<file path="config.mk">
export PLATFORM = asap7
export DESIGN_NAME = mix_columns_pipe
export DESIGN_NICKNAME = d
export VERILOG_FILES = /design/src/rtl/mix_columns_pipe.sv
export SDC_FILE = /design/constraint.sdc
export NUM_CORES = 1
export LEC_CHECK = 0
export BUFFER_PORTS_ARGS = -buffer_cell BUFx2_ASAP7_75t_R
export CELL_PAD_IN_SITES_DETAIL_PLACEMENT = 0
export CELL_PAD_IN_SITES_GLOBAL_PLACEMENT = 1
export CORE_MARGIN = 1
export CORE_UTILIZATION = 48
export CORNER = WC
export DETAILED_ROUTE_END_ITERATION = 7
export PLACE_DENSITY = 0.92
export SKIP_LAST_GASP = 1
export SLEW_MARGIN = 20
export SYNTH_ARGS = -nofsm -noshare
export SYNTH_HDL_FRONTEND = slang
export SYNTH_SLANG_ARGS = --single-unit
export TNS_END_PERCENT = 30
</file>
<file path="constraint.sdc">
# times in ps, capacitances in fF
create_clock -name clk_i -period 910 [get_ports clk_i]
set_clock_uncertainty 15 [all_clocks]
set_input_delay 136.5 -clock clk_i [delete_from_list [all_inputs] [get_ports clk_i]]
set_output_delay 136.5 -clock clk_i [all_outputs]
set_load 1 [all_outputs]
</file>
<file path="src/rtl/mix_columns_pipe.sv">
// AES MixColumns / InvMixColumns / bypass engine with valid-ready handshake.
// Processes COLS_PER_CYCLE columns per clock and holds the result until it is accepted.
module mix_columns_pipe #(
  parameter  int COLS_PER_CYCLE = 1,
  localparam int N_GROUPS       = 4 / COLS_PER_CYCLE,
  localparam int TEXT_WIDTH     = 128
) (
  input  logic                  clk_i,
  input  logic                  rst_ni,
  input  logic                  in_valid_i,
  output logic                  in_ready_o,
  input  logic [1:0]            mode_i,
  input  logic [TEXT_WIDTH-1:0] state_i,
  output logic                  out_valid_o,
  input  logic                  out_ready_i,
  output logic [TEXT_WIDTH-1:0] state_o,
  output logic                  busy_o
);

  localparam int CNT_W = (N_GROUPS > 1) ? $clog2(N_GROUPS) : 1;

  if (!(COLS_PER_CYCLE == 1 || COLS_PER_CYCLE == 2 || COLS_PER_CYCLE == 4)) begin : g_bad_cpc
    $error("mix_columns_pipe: COLS_PER_CYCLE must be 1, 2 or 4");
  end

  typedef enum logic [1:0] {IDLE = 2'd0, BUSY = 2'd1, DONE = 2'd2} state_e;

  state_e                  state_q, state_d;
  logic [CNT_W-1:0]        grp_q, grp_d;
  logic [1:0]              mode_q, mode_d;
  logic [TEXT_WIDTH-1:0]   in_q, in_d;
  logic [TEXT_WIDTH-1:0]   res_q, res_d;
  logic                    accept;
  int                      col;

  function automatic logic [7:0] xtime(input logic [7:0] b);
    return {b[6:0], 1'b0} ^ (b[7] ? 8'h1B : 8'h00);
  endfunction

  // Forward uses {2,3,1,1}, inverse {0e,0b,0d,09}; any other mode passes through.
  function automatic logic [31:0] mix_col(input logic [31:0] c, input logic [1:0] m);
    logic [7:0] s   [4];
    logic [7:0] x2  [4];
    logic [7:0] x4  [4];
    logic [7:0] x8  [4];
    logic [7:0] r   [4];
    for (int i = 0; i < 4; i++) begin
      s[i]  = c[31-8*i -: 8];
      x2[i] = xtime(s[i]);
      x4[i] = xtime(x2[i]);
      x8[i] = xtime(x4[i]);
    end
    for (int i = 0; i < 4; i++) begin
      if (m == 2'b00) begin
        r[i] = x2[i] ^ (x2[(i+1)%4] ^ s[(i+1)%4]) ^ s[(i+2)%4] ^ s[(i+3)%4];
      end else if (m == 2'b01) begin
        r[i] = (x8[i] ^ x4[i] ^ x2[i])
             ^ (x8[(i+1)%4] ^ x2[(i+1)%4] ^ s[(i+1)%4])
             ^ (x8[(i+2)%4] ^ x4[(i+2)%4] ^ s[(i+2)%4])
             ^ (x8[(i+3)%4] ^ s[(i+3)%4]);
      end else begin
        r[i] = s[i];
      end
    end
    return {r[0], r[1], r[2], r[3]};
  endfunction

  assign in_ready_o  = (state_q == IDLE) || ((state_q == DONE) && out_ready_i);
  assign accept      = in_valid_i && in_ready_o;
  assign out_valid_o = (state_q == DONE);
  assign busy_o      = (state_q == BUSY);
  assign state_o     = res_q;

  always_comb begin
    state_d = state_q;
    grp_d   = grp_q;
    mode_d  = mode_q;
    in_d    = in_q;
    res_d   = res_q;
    col     = 0;
    case (state_q)
      IDLE: begin
        if (accept) begin
          in_d    = state_i;
          mode_d  = mode_i;
          grp_d   = '0;
          state_d = BUSY;
        end
      end
      BUSY: begin
        for (int j = 0; j < COLS_PER_CYCLE; j++) begin
          col = int'(grp_q) * COLS_PER_CYCLE + j;
          res_d[127-32*col -: 32] = mix_col(in_q[127-32*col -: 32], mode_q);
        end
        // Counter holds on the last group so it never wraps inside a block.
        if (grp_q == CNT_W'(N_GROUPS - 1)) begin
          state_d = DONE;
        end else begin
          grp_d = CNT_W'(grp_q + 1'b1);
        end
      end
      DONE: begin
        if (out_ready_i) begin
          state_d = IDLE;
          if (accept) begin
            in_d    = state_i;
            mode_d  = mode_i;
            grp_d   = '0;
            state_d = BUSY;
          end
        end
      end
      default: state_d = IDLE;
    endcase
  end

  always_ff @(posedge clk_i or negedge rst_ni) begin
    if (!rst_ni) begin
      state_q <= IDLE;
      grp_q   <= '0;
      mode_q  <= '0;
      in_q    <= '0;
      res_q   <= '0;
    end else begin
      state_q <= state_d;
      grp_q   <= grp_d;
      mode_q  <= mode_d;
      in_q    <= in_d;
      res_q   <= res_d;
    end
  end

endmodule
</file>
==> flow_summary.yaml, run 1 <==
outcome:
  status: "complete, no violations"
critical_path:
  cp_slowest_stage_delay_ps: 106
  cp.depth: 11
  path_class: "flip-flop to flip-flop"
  crit_top_cell: "XNOR2x2"
  r2r_slack_ps: 71
  crit_path_end_kind: "flip-flop"
  crit_fanout: 61
  arrival_ps: 912
  cp_num_buf_inv: 2
  cp-start-kind: "flip-flop"
  path_cells: "BUFx6f > INVx8 > AO211x2 > AND2x2 > XNOR2x2 > XNOR2x2 > XNOR2x2 > XNOR2x2 > XNOR2x1 > AO221x1 > OA21x2"
  cp_top_family: "XOR/XNOR gates"
  r2r_cells: 11
  cp.required_ps: 983
  cpMaxStageDelayCell: "DFFASRHQNx1"
clock_tree:
  htree_num_levels: 1
  cts_buffers: 16
  ctsResizeCount: 0
  clk_latency_ps: 124
  cts_root_buffer: "BUFx8"
  cts_setup_buffers: 0
  ctsHoldBuffers: 0
  cts_buffer_depth: 3
  cts_tree: "built"
  cts.sinks: 262
  path_clk_slew_ps: 24
route:
  route.detailed.drc: 0
  first_pass_iters: 4
  m3_wirelength_mm: 2.85
  routed_wl_mm: 5.95
  drt_iter0_markers: 505
  viasPerCell: 7.31
  via_count: 17300
  dr_wl_m4_um: 678
  route.layer.m2.wl_mm: 2.27
  ant_nets: 0
  wire_per_inst_um: 2.51
synthesis:
  seq_area_frac_synth: 0.388
  yosysUniqueCellTypes: 39
  synth.avg_cell_area_um2: 0.149
  synth-main-ff-cell: "DFFASRHQNx1"
  yosys_register_bits: 262
  syn_inst: 1719
  async_reset_ff_frac: 1.00
  syn_area_um2: 256
  yosysWarnings: 1
floorplan:
  die_w_um: 25.1
  core_area_um2: 529
  die_area_um2: 629
  die_y_um: 25.1
  start_util: 0.483
  ios: 265
  rows: 85
timing:
  whs_ps: 19.2
  final.setup.tns_ps: 0
  setup_slack_ps: 71.0
  hold_viol: 0
  fmax_mhz: 1190
  worst_pin_slew_ps: 222
  min_period_ps: 839
  setup_viol: 0
  slew-limit-headroom: 0.307
  rsz0062_at_grt: "no"
  drv_slew: 0
  min_period_over_period: 0.922
finish:
  layout.nets: 2322
  n_antenna_cell: 0
  fillCellCount: 2630
  area_growth_pct: 14.4
  drive_gt1_frac: 0.404
grt:
  grt_max_degree: 85
  grt_pass1_wl_mm: 8.99
  gr-total-overflow: 0
  first_global_vias: 15600
  track_usage: 0.111
placement:
  post-place-ws_ps: 92.4
  place.gp.congestion: 0.604
  hpwl_mm: 4.58
  portBuffers: 264
run:
  drv_cap: 0
worst_hold_path:
  hp-class: "primary input to asynchronous set/reset pin"
-- cells by family (layout without fill, tap and decap cells) --
logic type | count (synthesis) | after routing | synth area share
AND/OR/NAND/NOR | 456 | 456 | 0.159
AO/OA/AOI/OAI | 460 | 460 | 0.218
XOR/XNOR | 267 | 267 | 0.168
other | 1 | 262 | 0.000171
buffers and inverters | 273 | 491 | 0.0657
flip-flops | 262 | 262 | 0.388
-- through the flow --
stage / util / area [µm²] / instances
2_1_floorplan: - / 267 / 1980
3_3_place_gp: 0.538 / 285 / 2335
3_5_place_dp: 0.538 / 285 / 2335
4_1_cts: 0.551 / 291 / 2363
5_1_grt: 0.553 / 293 / 2368
6_report: 0.553 / 293 / 2368
-- Yosys cell counts, types with 2 or more instances --
master,instances,share of area
AOI22x1,2,0.0011
OAI22x1,4,0.0023
XOR2x2,48,0.030
BUFx12f,5,0.0051
OR2x2,21,0.0072
AND3x1,45,0.015
BUFx3,12,0.0041
OR3x1,18,0.0062
INVx1,168,0.029
NOR2x1,135,0.046
AO211x2,46,0.042
AND4x1,2,0.00080
OA211x2,46,0.021
AOI211x1,28,0.019
NOR2x2,2,0.0011
BUFx4f,2,0.00091
AND2x2,51,0.017
AO222x2,6,0.0041
XNOR2x2,202,0.13
BUFx6f,7,0.0040
NOR3x1,4,0.0025
OA21x2,138,0.055
AOI21x1,15,0.0068
BUFx2,76,0.022
AO21x1,137,0.047
OAI21x1,13,0.0059
DFFASRHQNx1,262,0.39
OR4x1,3,0.0012
OA22x2,2,0.0011
XNOR2x1,17,0.012
NAND2x1,170,0.058
AO221x1,22,0.013
AND2x4,4,0.0023
-- layout by cell type, fill, tap and decap left out, types with 28 or more instances in the layout --
cell / n
AO211x2: 46
NAND2x1: 170
INVx1: 168
AO21x1: 137
XNOR2x2: 202
OA21x2: 138
AND2x2: 51
BUFx2: 277
TIEHIx1: 262
OA211x2: 46
NOR2x1: 135
XOR2x2: 48
AND3x1: 45
DFFASRHQNx1: 262
AOI211x1: 28
-- state kept, by name, indices dropped and copies added (netlist names) --
| name | flops |
|---|---|
| grp_q | 2 |
| in_q | 128 |
| mode_q | 2 |
| state_o | 128 |
| state_q | 2 |
-- metal layers --
metal | share of wire | vias to the layer above | GRT usage
M4 | 0.11 | 142 | 0.0307
M1 | - | 6274 | -
M7 | 0 | - | 0
M6 | 0 | 0 | 0
M3 | 0.48 | 1220 | 0.220
M2 | 0.38 | 9666 | 0.274
M5 | 0.026 | 0 | 0.0184
-- area by class of cell --
type                       count  area (µm²)  share of cell area
multi-input combinational   1183         140               0.477
sequential                   262        99.3               0.339
timing repair buffer         293        23.0              0.0787
tie                          262        11.5              0.0392
inverter                     170        7.55              0.0258
clock buffer                  24        6.15              0.0210
tap                          170        4.96              0.0169
clock inverter                 4       0.598             0.00204
-- final timing paths --
path,endpoint,startpoint
worst max register to register,state_o[51],grp_q[0]
worst min register to register,state_o[120],state_o[120]
worst min-delay path,state_o[74],rst_ni
max in group asynchronous,state_o[29],rst_ni
min in group clk_i,in_q[59],state_i[59]
worst max-delay path,state_o[51],grp_q[0]
Power of run 1 is not shown: default switching activity piles up to over one toggle a cycle in this logic, so the estimate is an artifact.
==> run 2: changes to the inputs <==
--- a/config.mk
+++ b/config.mk
@@ -13,6 +13,7 @@
 export CORNER = WC
 export DETAILED_ROUTE_END_ITERATION = 7
 export PLACE_DENSITY = 0.92
+export RECOVER_POWER = 50
 export SKIP_LAST_GASP = 1
 export SLEW_MARGIN = 20
 export SYNTH_ARGS = -nofsm -noshare
==> run 2 against run 1 <==
  * The flow now finishes with violations (slew limit)
  * Routed wire length is 0.18% lower
  * Global-route usage did not move
  * Critical path depth did not move
  * Core utilization is 0.15 points lower
  * Design area is 0.27% lower
  * Die area unchanged
  * Non-clock buffer count unchanged
  * Setup slack gained 1.5 ps
  * First-iteration DRC count decreased by 2.6%
  * Maximum frequency is 0.18% higher
  * Largest cell class unchanged
==> flow_summary.yaml, run 2 (synthesis gave the netlist of run 1 again) <==
floorplan:
  core_area_um2: 529
  start_util: 0.483
  die_y_um: 25.1
  ios: 265
  rows: 85
  die_w_um: 25.1
  die_area_um2: 629
placement:
  place.gp.congestion: 0.604
  post-place-ws_ps: 92.4
  portBuffers: 264
  hpwl_mm: 4.58
route:
  drt_iter0_markers: 492
  via_count: 17300
  ant_nets: 0
  wire_per_inst_um: 2.51
  routed_wl_mm: 5.94
  first_pass_iters: 4
  viasPerCell: 7.32
  m3_wirelength_mm: 2.85
  dr_wl_m4_um: 688
  route.detailed.drc: 0
  route.layer.m2.wl_mm: 2.25
clock_tree:
  path_clk_slew_ps: 26
  ctsResizeCount: 0
  cts_tree: "built"
  ctsHoldBuffers: 0
  cts_buffers: 16
  cts.sinks: 262
  cts_root_buffer: "BUFx8"
  htree_num_levels: 1
  cts_setup_buffers: 0
  clk_latency_ps: 124
  cts_buffer_depth: 3
timing:
  final.setup.tns_ps: 0
  drv_slew: 160
  setup_slack_ps: 72.6
  min_period_ps: 837
  slew-limit-headroom: -0.881
  whs_ps: 25.5
  setup_viol: 0
  rsz0062_at_grt: "no"
  min_period_over_period: 0.920
  fmax_mhz: 1190
  worst_pin_slew_ps: 602
  hold_viol: 0
critical_path:
  cp_top_family: "XOR/XNOR gates"
  cpMaxStageDelayCell: "DFFASRHQNx1"
  crit_path_end_kind: "flip-flop"
  path_class: "flip-flop to flip-flop"
  arrival_ps: 910
  cp.required_ps: 983
  cp-start-kind: "flip-flop"
  path_cells: "BUFx6f > INVx8 > AO211x2 > AND2x2 > XNOR2x2 > XNOR2x2 > XNOR2x2 > XNOR2x2 > XNOR2x1 > AO221x1 > OA21x2"
  cp_slowest_stage_delay_ps: 106
  cp_num_buf_inv: 2
  crit_fanout: 61
  crit_top_cell: "XNOR2x2"
finish:
  final_cell_mix: "283 x BUFx2, 262 x DFFASRHQNx1, 262 x TIEHIx1"
  utilization: 0.552
  fillCellCount: 2634
  layout.nets: 2322
  drive_gt1_frac: 0.404
  ff_latch_area_um2: 99.3
  mostFrequentLayoutCell: "BUFx2"
  area_growth_pct: 14.1
  multiInputGateArea_um2: 140
  n_antenna_cell: 0
grt:
  first_global_vias: 15600
  grt_max_degree: 85
  grt_pass1_wl_mm: 8.99
  gr-total-overflow: 0
  track_usage: 0.111
run:
  drv_cap: 0
worst_hold_path:
  hp-class: "primary input to flip-flop"
outcome:
  violations: "slew limit"
  status: "finished with violations"
==> run 2: layer usage <==
layer / vias up / share of wire / global-route usage
M5: 0 / 0.026 / 0.0184
M4: 150 / 0.12 / 0.0307
M7: - / 0 / 0
M1: 6273 / - / -
M3: 1246 / 0.48 / 0.220
M2: 9653 / 0.38 / 0.274
M6: 0 / 0 / 0
==> run 2: cell type report <==
| type | instances | share of cell area |
|---|---|---|
| multi-input cells | 1183 | 0.478 |
| flip-flops and latches | 262 | 0.340 |
| repair buffers | 293 | 0.0762 |
| tie cells | 262 | 0.0393 |
| inverters | 170 | 0.0259 |
| clock buffers | 24 | 0.0211 |
| well taps | 170 | 0.0170 |
| clock inverters | 4 | 0.00205 |
==> run 2: final timing paths <==
kind | from | endpoint | slack [ps] | depth (start not counted)
max in group asynchronous | rst_ni | state_o[29] | 166 | 4
min in group asynchronous | rst_ni | state_o[74] | 133 | 1
max reg2reg | grp_q[0] | state_o[83] | 73 | 11
min reg2reg | state_o[120] | state_o[120] | 72 | 1
max | grp_q[0] | state_o[83] | 73 | 11
min | state_i[59] | in_q[59] | 26 | 2
==> run 2: through the flow <==
step                      area, µm²  cells
after floorplan                 267   1980
after global placement          285   2335
after detailed placement        285   2335
after CTS                       291   2363
after global routing            292   2368
final                           292   2368
Power of run 2 is left out for the same reason.
==> run 3: changes to the inputs <==
--- a/config.mk
+++ b/config.mk
@@ -5,6 +5,7 @@
 export SDC_FILE = /design/constraint.sdc
 export NUM_CORES = 1
 export LEC_CHECK = 0
+export ABC_AREA = 1
 export BUFFER_PORTS_ARGS = -buffer_cell BUFx2_ASAP7_75t_R
 export CELL_PAD_IN_SITES_DETAIL_PLACEMENT = 0
 export CELL_PAD_IN_SITES_GLOBAL_PLACEMENT = 1
@@ -12,6 +13,7 @@
 export CORE_UTILIZATION = 48
 export CORNER = WC
 export DETAILED_ROUTE_END_ITERATION = 7
+export HOLD_SLACK_MARGIN = 6.0
 export PLACE_DENSITY = 0.92
 export RECOVER_POWER = 50
 export SKIP_LAST_GASP = 1
==> run 3 against run 2 <==
  * The run still ends with slew limit unresolved
  * Setup slack lost 36 ps
  * Routed wire length rose by 11%
  * Global-route usage rose by 0.56 points
  * Maximum frequency fell by 4.1%
  * Final cell count grew 12%
  * First-iteration DRC count decreased by 12%
  * Core utilization rose by 0.21 points
  * Sequential share of layout area fell by 1.9 points
  * Worst hold slack lost 1.3 ps
  * Critical endpoint is now state_o[126]
==> flow_summary.yaml, run 3 <==
outcome:
  status: "finished with violations"
  violations: "slew limit"
clock_tree:
  cts_root_buffer: "BUFx8"
  cts_setup_buffers: 0
  cts.sinks: 262
  path_clk_slew_ps: 23
  ctsHoldBuffers: 0
  htree_num_levels: 1
  clk_latency_ps: 127
  cts_tree: "built"
  ctsResizeCount: 0
  cts_buffers: 17
  cts_buffer_depth: 3
critical_path:
  crit_path_end_kind: "flip-flop"
  r2r_start: "grp_q[1]"
  crit_fanout: 27
  path_class: "flip-flop to flip-flop"
  crit_start: "grp_q[1]"
  cp-start-kind: "flip-flop"
  arrival_ps: 942
  cp.required_ps: 979
finish:
  mostFrequentLayoutCell: "NOR2x1"
  final_cell_mix: "307 x NOR2x1, 282 x BUFx2, 269 x INVx1"
  area_growth_pct: 13.4
  n_antenna_cell: 0
  drive_gt1_frac: 0.284
  layout.nets: 2592
route:
  first_pass_iters: 4
  drt_iter0_markers: 432
  ant_nets: 0
  routed_wl_mm: 6.58
  viasPerCell: 7.10
  route.detailed.drc: 0
  route.layer.m2.wl_mm: 2.38
  m3_wirelength_mm: 3.13
  wire_per_inst_um: 2.49
  via_count: 18800
  dr_wl_m4_um: 832
  top_layer: "M5"
timing:
  setup_viol: 0
  min_period_ps: 873
  final.setup.tns_ps: 0
  min_period_over_period: 0.959
  hold_viol: 0
  fmax_mhz: 1150
  rsz0062_at_grt: "no"
  drv_slew: 269
  slew-limit-headroom: -0.733
  worst_pin_slew_ps: 555
synthesis:
  synth_top_area_frac: 0.365
  syn_area_um2: 272
  async_reset_ff_frac: 1.00
  synth_xor_area_frac: 0.176
  netlist_top_cells_count: "307 x NOR2x1, 270 x INVx1, 262 x DFFASRHQNx1"
  synth_top_area_cell: "DFFASRHQNx1"
  yosysUniqueCellTypes: 38
  synth.avg_cell_area_um2: 0.138
  synthAdderAreaFrac: 0
  synth_area_leaders: "DFFASRHQNx1 36%, XOR2x2 15%, NOR2x1 9.9%"
  synth-main-ff-cell: "DFFASRHQNx1"
  synth_comb_area_leader: "simple AND/OR/NAND/NOR gates"
  yosys_register_bits: 262
  yosysWarnings: 1
  yosysMostFrequentCell: "NOR2x1"
  syn_inst: 1980
  synthSimpleGateAreaFrac: 0.190
  seq_area_frac_synth: 0.365
  synth-compound-area-share: 0.190
floorplan:
  start_util: 0.488
  core_area_um2: 558
  ios: 265
  die_y_um: 25.8
  die_w_um: 25.8
  die_area_um2: 667
  rows: 87
grt:
  first_global_vias: 16800
  grt_max_degree: 80
  track_usage: 0.117
  grt_pass1_wl_mm: 9.81
  gr-total-overflow: 0
run:
  drv_cap: 0
worst_hold_path:
  hp-class: "primary input to flip-flop"
  min_from: "state_i[80]"
placement:
  place.gp.congestion: 0.619
  hpwl_mm: 5.19
  portBuffers: 264
==> run 3: changes by cell type in the layout (fill, tap and decap cells not counted), moves of 22 or more <==
cell / previous run / this run
XOR2x2: 48 / 255
AOI21x1: 15 / 193
NOR2x1: 135 / 307
XNOR2x2: 202 / 36
OA21x2: 138 / 27
INVx1: 168 / 269
OAI21x1: 13 / 65
AO211x2: 46 / 0
OA211x2: 46 / 1
NAND2x1: 170 / 126
AND2x2: 51 / 13
AND3x1: 45 / 73
AOI211x1: 28 / 1
AO221x1: 22 / 0
==> run 3: cells by family after synthesis <==
| logic type | after synthesis |
|---|---|
| AOI/OAI and AO/OA | 474 |
| other | 1 |
| DFF | 262 |
| and+or+nand+nor | 570 |
| xor gates and xnor gates | 298 |
| buffers and inverters | 375 |
==> run 3: layer usage <==
layer | track usage | vias up
M7 | 0 | -
M6 | 0 | 0
M5 | 0.0257 | 0
M4 | 0.0323 | 175
M3 | 0.230 | 1378
M2 | 0.284 | 10300
M1 | - | 6875
==> run 3: final cells by class <==
cell class	instances	area, µm²
multi-input combinational	1342	152
clock buffer	23	6.08
tie	262	11.5
inverter	277	12.3
clock inverter	7	0.802
fill	2819	249
timing repair buffer	296	22.5
sequential	262	99.3
tap	174	5.07
==> run 3: worst paths after layout <==
kind | depth (start not counted) | slack (ps) | end
min in group asynchronous | 1 | 97 | state_o[47]
min reg2reg | 3 | 86 | state_o[114]
max reg2reg | 12 | 37 | state_o[126]
max | 12 | 37 | state_o[126]
min | 2 | 24 | in_q[80]
max in group asynchronous | 2 | 370 | state_o[87]
==> run 3: through the flow <==
stage / cells / util / hold WS (ps) / setup WS [ps] / instance area (µm²)
5_1_grt: 2643 / 0.554 / 17.9 / 2.32 / 309
6_report: 2643 / 0.554 / 24.3 / 37.0 / 309
3_5_place_dp: 2611 / 0.541 / 86.9 / 44.1 / 302
4_1_cts: 2641 / 0.553 / 10.7 / 36.4 / 309
2_1_floorplan: 2241 / - / 85.6 / 200 / 284
3_3_place_gp: 2611 / 0.541 / 86.6 / 54.0 / 302
==> run 3: worst max-delay path: stages, from the launching register on <==
cell	delay (ps)
DFFASRHQNx1	142
BUFx3	118
OAI21x1	52
NAND2x1	67
INVx1	70
NAND2x1	59
NAND2x1	44
XOR2x2	60
XOR2x2	41
XOR2x2	52
XOR2x1	33
AOI21x1	35
AOI21x1	30
Power of run 3 is left out for the same reason.
